--- src/rtl/rv32i_types.sv ---
// Shared RV32I memory-interface types: bus widths, byte-mask type, arbiter owner encoding
// and the latched memory-request payload.
package rv32i_types;

    localparam int unsigned ADDR_W  = 32;
    localparam int unsigned DATA_W  = 32;
    localparam int unsigned WMASK_W = 4;

    typedef logic [WMASK_W-1:0] rv32i_mem_wmask;

    typedef enum logic [1:0] {
        own_none = 2'd0,
        own_i    = 2'd1,
        own_d    = 2'd2
    } arb_owner_t;

    typedef struct packed {
        logic              read;
        logic              write;
        logic [ADDR_W-1:0] addr;
        logic [DATA_W-1:0] wdata;
        rv32i_mem_wmask    wmask;
    } mem_req_t;

endpackage

--- src/rtl/mem_port_arbiter.sv ---
// Shares one physical memory port between instruction fetch and data access.
// Data wins by default; a pending fetch is forced through after MAX_D_STREAK data grants.
module mem_port_arbiter
    import rv32i_types::*;
#(
    parameter int unsigned MAX_D_STREAK = 4
) (
    input  logic                clk,
    input  logic                rst_n,
    input  logic                i_read,
    input  logic [ADDR_W-1:0]   i_addr,
    output logic [DATA_W-1:0]   i_rdata,
    output logic                i_resp,
    input  logic                d_read,
    input  logic                d_write,
    input  logic [ADDR_W-1:0]   d_addr,
    input  logic [DATA_W-1:0]   d_wdata,
    input  logic [WMASK_W-1:0]  d_wmask,
    output logic [DATA_W-1:0]   d_rdata,
    output logic                d_resp,
    output logic                pmem_read,
    output logic                pmem_write,
    output logic [ADDR_W-1:0]   pmem_addr,
    output logic [DATA_W-1:0]   pmem_wdata,
    output logic [WMASK_W-1:0]  pmem_wmask,
    input  logic [DATA_W-1:0]   pmem_rdata,
    input  logic                pmem_resp,
    output arb_owner_t          owner
);

    typedef enum logic [1:0] {
        S_IDLE   = 2'd0,
        S_BUSY_I = 2'd1,
        S_BUSY_D = 2'd2
    } state_t;

    localparam int unsigned            STREAK_W   = 4;
    localparam logic [STREAK_W-1:0]    STREAK_MAX = STREAK_W'(MAX_D_STREAK);

    state_t               state, state_next;
    logic [STREAK_W-1:0]  streak, streak_next;
    mem_req_t             req, req_next;
    arb_owner_t           owner_next;
    logic                 d_req;
    logic                 grant_d;
    logic                 grant_i;

    // State, streak, latched request and owner registers
    always_ff @(posedge clk or negedge rst_n) begin
        if (!rst_n) begin
            state  <= S_IDLE;
            streak <= '0;
            req    <= '0;
            owner  <= own_none;
        end else begin
            state  <= state_next;
            streak <= streak_next;
            req    <= req_next;
            owner  <= owner_next;
        end
    end

    assign pmem_read  = req.read;
    assign pmem_write = req.write;
    assign pmem_addr  = req.addr;
    assign pmem_wdata = req.wdata;
    assign pmem_wmask = req.wmask;

    // Read data fans out to both sides; only the side pulsing resp consumes it
    assign i_rdata = pmem_rdata;
    assign d_rdata = pmem_rdata;

    // Arbitration, completion and streak bookkeeping
    always_comb begin
        state_next  = state;
        streak_next = streak;
        req_next    = req;
        owner_next  = own_none;
        i_resp      = 1'b0;
        d_resp      = 1'b0;
        d_req       = d_read | d_write;
        grant_d     = 1'b0;
        grant_i     = 1'b0;

        case (state)
            S_IDLE: begin
                grant_d = d_req && (!i_read || (streak < STREAK_MAX));
                grant_i = i_read && !grant_d;
                if (grant_d) begin
                    // Simultaneous read and write is serviced as a write
                    req_next.read  = !d_write;
                    req_next.write = d_write;
                    req_next.addr  = d_addr;
                    req_next.wdata = d_wdata;
                    req_next.wmask = d_wmask;
                    state_next     = S_BUSY_D;
                    if (!i_read) begin
                        streak_next = '0;
                    end else if (streak != STREAK_MAX) begin
                        streak_next = streak + STREAK_W'(1);
                    end
                end else if (grant_i) begin
                    req_next.read  = 1'b1;
                    req_next.write = 1'b0;
                    req_next.addr  = i_addr;
                    req_next.wdata = '0;
                    req_next.wmask = {WMASK_W{1'b1}};
                    state_next     = S_BUSY_I;
                    streak_next    = '0;
                end
            end
            S_BUSY_I: begin
                if (pmem_resp) begin
                    i_resp         = 1'b1;
                    req_next.read  = 1'b0;
                    req_next.write = 1'b0;
                    state_next     = S_IDLE;
                end
            end
            S_BUSY_D: begin
                if (pmem_resp) begin
                    d_resp         = 1'b1;
                    req_next.read  = 1'b0;
                    req_next.write = 1'b0;
                    state_next     = S_IDLE;
                end
            end
            default: begin
                state_next = S_IDLE;
            end
        endcase

        case (state_next)
            S_BUSY_I: owner_next = own_i;
            S_BUSY_D: owner_next = own_d;
            default:  owner_next = own_none;
        endcase
    end

endmodule

--- config.mk ---
export PLATFORM = asap7
export DESIGN_NAME = mem_port_arbiter
export DESIGN_NICKNAME = d
export VERILOG_FILES = /design/src/rtl/rv32i_types.sv /design/src/rtl/mem_port_arbiter.sv
export SDC_FILE = /design/constraint.sdc
export NUM_CORES = 1
export LEC_CHECK = 0
export BUFFER_PORTS_ARGS = -buffer_cell BUFx2_ASAP7_75t_R
export CAP_MARGIN = 20
export CORE_ASPECT_RATIO = 1.1
export CORE_UTILIZATION = 45
export CORNER = BC
export DETAILED_ROUTE_END_ITERATION = 10
export PLACE_DENSITY_LB_ADDON = 0.3
export SYNTH_ARGS = -nofsm -noshare
export SYNTH_HDL_FRONTEND = slang
export SYNTH_SLANG_ARGS = --single-unit
--- constraint.sdc ---
# times in ps, capacitances in fF
create_clock -name clk -period 280 [get_ports clk]
set_clock_uncertainty 5 [all_clocks]
set_input_delay 14 -clock clk [delete_from_list [all_inputs] [get_ports clk]]
set_output_delay 14 -clock clk [all_outputs]
set_load 10 [all_outputs]
==> metrics.md, run 1 <==
| Metric | Value |
|---|---|
| Top-level I/O count | 276 |
| Post-Syn Area | 62.7 um2 |
| Maximum Capacitance Violations | 0 |
| Slew @ Worst Pin | 165 ps |
| Sequential cell area fraction in the yosys report | 0.453 |
| PD cells | 31700 nW/um2 |
| Net switching share of the total power | 0.482 |
| Commonest cells after routing, fill and taps aside | BUFx2_ASAP7_75t_R (315), DFFASRHQNx1_ASAP7_75t_R (75), TIEHIx1_ASAP7_75t_R (75) |
| Die outline area | 191 um2 |
| Complex-gate fraction of the synthesized area | 0.237 |
| Mapped Cells | 479 |
| Multi-input logic area | 22.5 um2 |
| Share of the synthesized area in the top cell type | 0.453 |
| Average cell area after synthesis | 0.131 um2 |
| Simple-Gate Fraction of Synth Area | 0.121 |
| Arrival time at the worst endpoint | 237 ps |
| WP buf/inv | 0 |
| Total negative setup slack | 0 ps |
| Y dimension of the die | 14.4 um |
| Share of cells above drive strength 1 | 0.558 |
| Worst VDD drop | 0.0119 V |
| Largest cells by area after synthesis | DFFASRHQNx1_ASAP7_75t_R (45%), BUFx2_ASAP7_75t_R (8.6%), OA21x2_ASAP7_75t_R (6.7%), OA211x2_ASAP7_75t_R (6.1%), AO21x1_ASAP7_75t_R (5.7%) |
| Final worst path period share | 0.749 |
| Number of inserted filler cells in the final layout | 709 |
| Biggest area consumer among synthesized cells | DFFASRHQNx1_ASAP7_75t_R |
| Last weighted congestion value of the routability-driven placer | 0.527 |
| Worst-path maximum fanout | 37 |
| Yosys cell types | 24 |
| P&R area growth vs syn | 36.8% |
| Detail-routed net length per standard cell | 1.74 um |
| Number of standard-cell rows in the floorplan | 45 |
| Maximum clock insertion buffer count | 2 |
| Area share of fa/ha/maj cells after synthesis | 0 |
| Routed M4 length | 194 um |
| Fraction of power consumed by combinational cells | 0.594 |
| Overall via count from detail_route | 5426 |
| Xor and xnor fraction of the mapped netlist area | 0 |
| M3 routed WL | 718 um |
| Area taken by flip-flops and latches | 28.4 um2 |
| Wire length after detailed routing | 1530 um |
| Placed wire-length estimate after detailed placement | 1020 um |
| Finish-stage setup viols | 0 |
| Reported leakage power | 0.0412 uW |
| Residual overflow from global routing | 0 |
| Hold Startpoint | i_addr[2] |
| First-pass GRT wire length | 2440 um |
| Share of the core filled with cells in the final layout | 0.632 |
| Clock net sink count | 75 |
| FF-to-FF Start | owner[1] |
| NetSw | 1310 uW |
| Largest stage delay on the critical path | 73 ps |
| Initial drt markers | 125 |
| Clock insertion delay at the later pin of the skew report | 45 ps |
| Worst hold path class | input port to flop |
| Placeable core region | 136 um2 |
| Crit path launch | owner[1] |
| Global-route usage over all layers | 0.0970 |
| Cell area after placement | 74.0 um2 |
| Number of routed nets with antenna violations | 0 |
| Maximum number of pins on one net before global-route repair | 75 |
| Required arrival time at the worst endpoint | 307 ps |
| Combinational family with the most area after synthesis | compound AO/OA/AOI/OAI gates |
| Internal power of the cells | 1410 uW |
| PortBufs | 179 |
| Final-report max-slew violation count | 0 |
| Buffer cell driving the clock tree root | BUFx4_ASAP7_75t_R |
| Type of the setup path with the least slack | flop to flop |
| Endpoint kind of the worst setup timing path | flop |
| Final layout net count | 926 |
| Via-to-Cell Ratio | 6.16 |
| Number of global-route vias before repair | 5307 |
| Result of the run | complete, no violations |
| Final count of hold timing violations | 0 |
| WL M2 | 524 um |
| Final routed DRC violation total | 0 |
| Sequential group share of total power | 0.293 |
| Final design area excluding fillers | 85.8 um2 |
| Worst path slowest cell | AND3x2_ASAP7_75t_R |
| Max Clk Rate | 4770 MHz |
| Count of H-tree levels built during CTS | 3 |
| Proportion of power drawn by the clock network | 0.113 |
| Startpoint type of the worst setup path | flop |
| Family with the most delay on the worst path | simple AND/OR/NAND/NOR gates |
| Count of state elements after synthesis | 75 |
| TritonCTS clock tree | done |
| RSZ-0062 raised after global routing | false |
| Slew HR | 0.484 |
| Die boundary width | 13.3 um |
| Ant. Diodes | 0 |
| Post-CTS repair timing setup buffer count | 0 |
| Post-CTS clock slew at the launch and capture registers of the worst setup and hold paths | 18 ps |
| Number of detailed-routing iterations run before antenna repair | 4 |
| Effective utilization at floorplan | 0.462 |
| Most common library cell in the layout ignoring fill and taps | BUFx2_ASAP7_75t_R |
| Clock period minus worst slack | 210 ps |
| Synth warnings | 1 |
| Total clock buffers created by CTS | 9 |
| CP Cell Sequence | AND3x2, AND3x1, AO21x2 |
==> cells by family (layout without fill, tap and decap cells) <==
| logic type | after synthesis | in the layout |
|---|---|---|
| other cells | 1 | 75 |
| buf+inv | 173 | 411 |
| simple gates | 84 | 84 |
| flops | 75 | 75 |
| compound gates | 146 | 146 |
==> per-layer routing <==
| layer | global-route usage | vias to the layer above | share of wire |
|---|---|---|---|
| M3 | 0.191 | 410 | 0.47 |
| M5 | 0.0344 | 48 | 0.057 |
| M6 | 0.00672 | 0 | 0.0046 |
| M4 | 0.0407 | 132 | 0.13 |
| M2 | 0.207 | 2798 | 0.34 |
| M7 | 0 | - | 0 |
| M1 | - | 2038 | - |
==> path summary, 6_finish.rpt <==
check                                      end  slack, ps  cells after the start
min in group asynchronous       pmem_wdata[22]         11                      6
worst min register to register       pmem_read         43                      2
worst min-delay path              pmem_addr[2]          2                      4
worst max register to register  pmem_wdata[28]         70                      3
max in group asynchronous            streak[2]        180                      7
worst max-delay path            pmem_wdata[28]         70                      3
==> synth_stat cells, drive strengths merged <==
master	count
OR3	6
AO21	67
BUF	98
INV	75
OA21	41
NAND2	33
OAI21	2
NOR2	3
NAND3	1
AO32	2
OR2	1
OA211	33
AOI21	1
AND4	2
DFFASRHQN	75
AND3	38
TIEHI	1
==> layout make-up <==
cell class / instances / area share
sequential: 75 / 0.331
timing repair buffer: 322 / 0.277
multi-input combinational: 230 / 0.262
inverter: 75 / 0.0384
tie: 75 / 0.0382
tap: 90 / 0.0306
clock buffer: 14 / 0.0224
==> what timing repair did <==
item                                    4_1_cts  5_1_grt
endpoints found under the setup margin        0        0
hold buffers                                120       15
gates resized for setup                       0        0
hold endpoints to repair                    149       15
==> state kept, by name, summed over array words and instances, names as in the netlist <==
register,flops
pmem_wdata,32
pmem_addr,32
pmem_write,1
pmem_wmask,4
pmem_read,1
owner,1
state,1
streak,3
==> power by group through the flow <==
stage                     combinational (uW)  clock, uW  sequential [uW]
after floorplan                         1410          0              780
after global placement                  1560          0              804
after global routing                    1660        323              806
after detailed placement                1570          0              805
final                                   1610        308              795
after CTS                               1610        313              795
==> worst reg2reg max path: stages, from the launching register on <==
cell and delay [ps]:
DFFASRHQNx1_ASAP7_75t_R 70, AND3x2_ASAP7_75t_R 76, AND3x1_ASAP7_75t_R 33, AO21x2_ASAP7_75t_R 13
==> stage by stage <==
| stage | hold slack, ps | cells | total power (uW) | setup slack, ps |
|---|---|---|---|---|
| after floorplan | -7.90 | 553 | 2190 | 92.6 |
| after global placement | 2.71 | 732 | 2370 | 76.2 |
| after detailed placement | 2.74 | 732 | 2380 | 74.7 |
| after CTS | 0.0507 | 866 | 2720 | 70.2 |
| after global routing | 0.100 | 881 | 2790 | 61.5 |
| final | 1.81 | 881 | 2720 | 70.2 |
Note: power is estimated with default switching activity, not from simulation.
==> inputs of run 2 (changes only) <==
==> constraint.sdc (replaced) <==
# times in ps, capacitances in fF
create_clock -name clk -period 203 [get_ports clk]
set_clock_uncertainty 5 [all_clocks]
set_input_delay 10.15 -clock clk [delete_from_list [all_inputs] [get_ports clk]]
set_output_delay 10.15 -clock clk [all_outputs]
set_load 10 [all_outputs]
==> metrics.md, run 2 (synthesis results as in run 1) <==
| Metric | Value |
|---|---|
| Result of the run | finished with violations |
| Failing checks | hold timing, setup timing |
| Area taken by flip-flops and latches | 28.4 um2 |
| Placeable core region | 136 um2 |
| Largest stage delay on the critical path | 45 ps |
| Placement Setup Slack | 32.3 ps |
| Slack of the critical path | -5.63 ps |
| Post-CTS clock slew at the launch and capture registers of the worst setup and hold paths | 17 ps |
| Final-report max-slew violation count | 0 |
| Worst path slowest cell | DFFASRHQNx1_ASAP7_75t_R |
| Overall via count from detail_route | 5546 |
| Final worst path period share | 1.03 |
| Die boundary width | 13.3 um |
| Slew @ Worst Pin | 152 ps |
| Die outline area | 191 um2 |
| WL M2 | 530 um |
| Maximum Capacitance Violations | 0 |
| Worst VDD drop | 0.0200 V |
| Buffer cell driving the clock tree root | BUFx4_ASAP7_75t_R |
| Max Clk Rate | 4790 MHz |
| Routed M4 length | 204 um |
| Clock insertion delay at the later pin of the skew report | 47 ps |
| Final design area excluding fillers | 87.7 um2 |
| Share of the core filled with cells in the final layout | 0.646 |
| Worst-path maximum fanout | 70 |
| M3 routed WL | 739 um |
| WP buf/inv | 2 |
| Reported leakage power | 0.0431 uW |
| Number of inserted filler cells in the final layout | 702 |
| TritonCTS clock tree | done |
| Maximum clock insertion buffer count | 2 |
| Type of the setup path with the least slack | flop to flop |
| Commonest cells after routing, fill and taps aside | BUFx2_ASAP7_75t_R (323), DFFASRHQNx1_ASAP7_75t_R (75), TIEHIx1_ASAP7_75t_R (75) |
| P&R area growth vs syn | 39.8% |
| Number of routed nets with antenna violations | 0 |
| Number of standard-cell rows in the floorplan | 45 |
| Ant. Diodes | 0 |
| Arrival time at the worst endpoint | 237 ps |
| CP Cell Sequence | BUFx3, NAND3x2, BUFx24, NAND2x1, OA21x2 |
| Maximum number of pins on one net before global-route repair | 71 |
| Clock net sink count | 75 |
| RSZ-0062 raised after global routing | false |
| Slew HR | 0.524 |
| Final count of hold timing violations | 1 |
| Clock period minus worst slack | 209 ps |
| Initial drt markers | 98 |
| Worst hold-check slack | -1.62 ps |
| Family with the most delay on the worst path | flip-flops |
| PortBufs | 179 |
| Cell area after placement | 74.9 um2 |
| Number of detailed-routing iterations run before antenna repair | 4 |
| Placed wire-length estimate after detailed placement | 1050 um |
| Residual overflow from global routing | 0 |
| Startpoint type of the worst setup path | flop |
| Final layout net count | 943 |
| PD cells | 43200 nW/um2 |
| Most common library cell in the layout ignoring fill and taps | BUFx2_ASAP7_75t_R |
| Y dimension of the die | 14.4 um |
| First-pass GRT wire length | 2550 um |
| Effective utilization at floorplan | 0.462 |
| Endpoint kind of the worst setup timing path | flop |
| Multi-input logic area | 22.5 um2 |
| Number of global-route vias before repair | 5543 |
| Worst hold path class | input port to async pin |
| Required arrival time at the worst endpoint | 231 ps |
| Finish-stage setup viols | 11 |
| Wire length after detailed routing | 1570 um |
| Detail-routed net length per standard cell | 1.74 um |
| Via-to-Cell Ratio | 6.16 |
| Total negative setup slack | -32.3 ps |
| Last weighted congestion value of the routability-driven placer | 0.523 |
| Total clock buffers created by CTS | 9 |
| Global-route usage over all layers | 0.102 |
| Top-level I/O count | 276 |
| Final routed DRC violation total | 0 |
| Count of H-tree levels built during CTS | 3 |
| Share of cells above drive strength 1 | 0.568 |
## run 2: changes by cell type in the layout (fill, tap and decap cells not counted)
cell | previous run | this run
BUFx8_ASAP7_75t_R | 0 | 2
BUFx2_ASAP7_75t_R | 315 | 323
BUFx3_ASAP7_75t_R | 5 | 11
INVx5_ASAP7_75t_R | 0 | 1
BUFx6f_ASAP7_75t_R | 3 | 5
BUFx24_ASAP7_75t_R | 0 | 1
BUFx12_ASAP7_75t_R | 4 | 2
INVx3_ASAP7_75t_R | 0 | 1
## run 2: power by group
group          internal [uW]  switching [uW]  leakage [uW]  total [uW]
registers                936             145       0.00875        1080
logic                    793            1490        0.0327        2280
clock network            229             198       0.00162         426
## run 2: worst paths after layout
path                                 to  slack (ps)  startpoint  cells past startpoint
setup / recovery           pmem_addr[6]          -6    owner[1]                      5
hold / removal             pmem_addr[2]          -2       rst_n                      4
setup reg to reg           pmem_addr[6]          -6    owner[1]                      5
hold reg to reg              pmem_write          42  pmem_write                      2
max in group asynchronous     streak[2]         167       rst_n                      4
min in group clk              pmem_read           1     d_write                      5
## run 2: final cells by class
| type | instances | area share |
|---|---|---|
| tie | 75 | 0.0374 |
| inverter | 75 | 0.0376 |
| clock buffer | 14 | 0.0206 |
| clock inverter | 2 | 0.00200 |
| multi-input combinational | 230 | 0.256 |
| sequential | 75 | 0.324 |
| tap | 90 | 0.0299 |
| timing repair buffer | 339 | 0.292 |
## run 2: stage by stage
step / hold slack (ps) / instances / power [uW]
final: -1.62 / 900 / 3790
after global routing: 0.213 / 900 / 3890
after CTS: 0.448 / 898 / 3790
after detailed placement: 15.6 / 737 / 3300
after global placement: 15.6 / 737 / 3290
after floorplan: -11.8 / 553 / 3020
## run 2: tightest hold or removal path: stages
cell                delay (ps)
BUFx2_ASAP7_75t_R           10
BUFx2_ASAP7_75t_R           11
BUFx2_ASAP7_75t_R           16
BUFx6f_ASAP7_75t_R          21
## run 2: repair_timing
item                       4_1_cts  5_1_grt
setup buffers                    1        2
hold buffers                   144        0
setup endpoints to repair        1        1
hold endpoints to repair        95        0
gates resized for setup          0        1
pin swaps                        0        0
## run 2: routing by layer
| layer | vias to the layer above | GRT usage | share of wire |
|---|---|---|---|
| M5 | 48 | 0.0387 | 0.055 |
| M4 | 142 | 0.0476 | 0.13 |
| M1 | 2074 | - | - |
| M2 | 2873 | 0.210 | 0.34 |
| M3 | 409 | 0.201 | 0.47 |
| M7 | - | 0 | 0 |
| M6 | 0 | 0.00672 | 0.0045 |
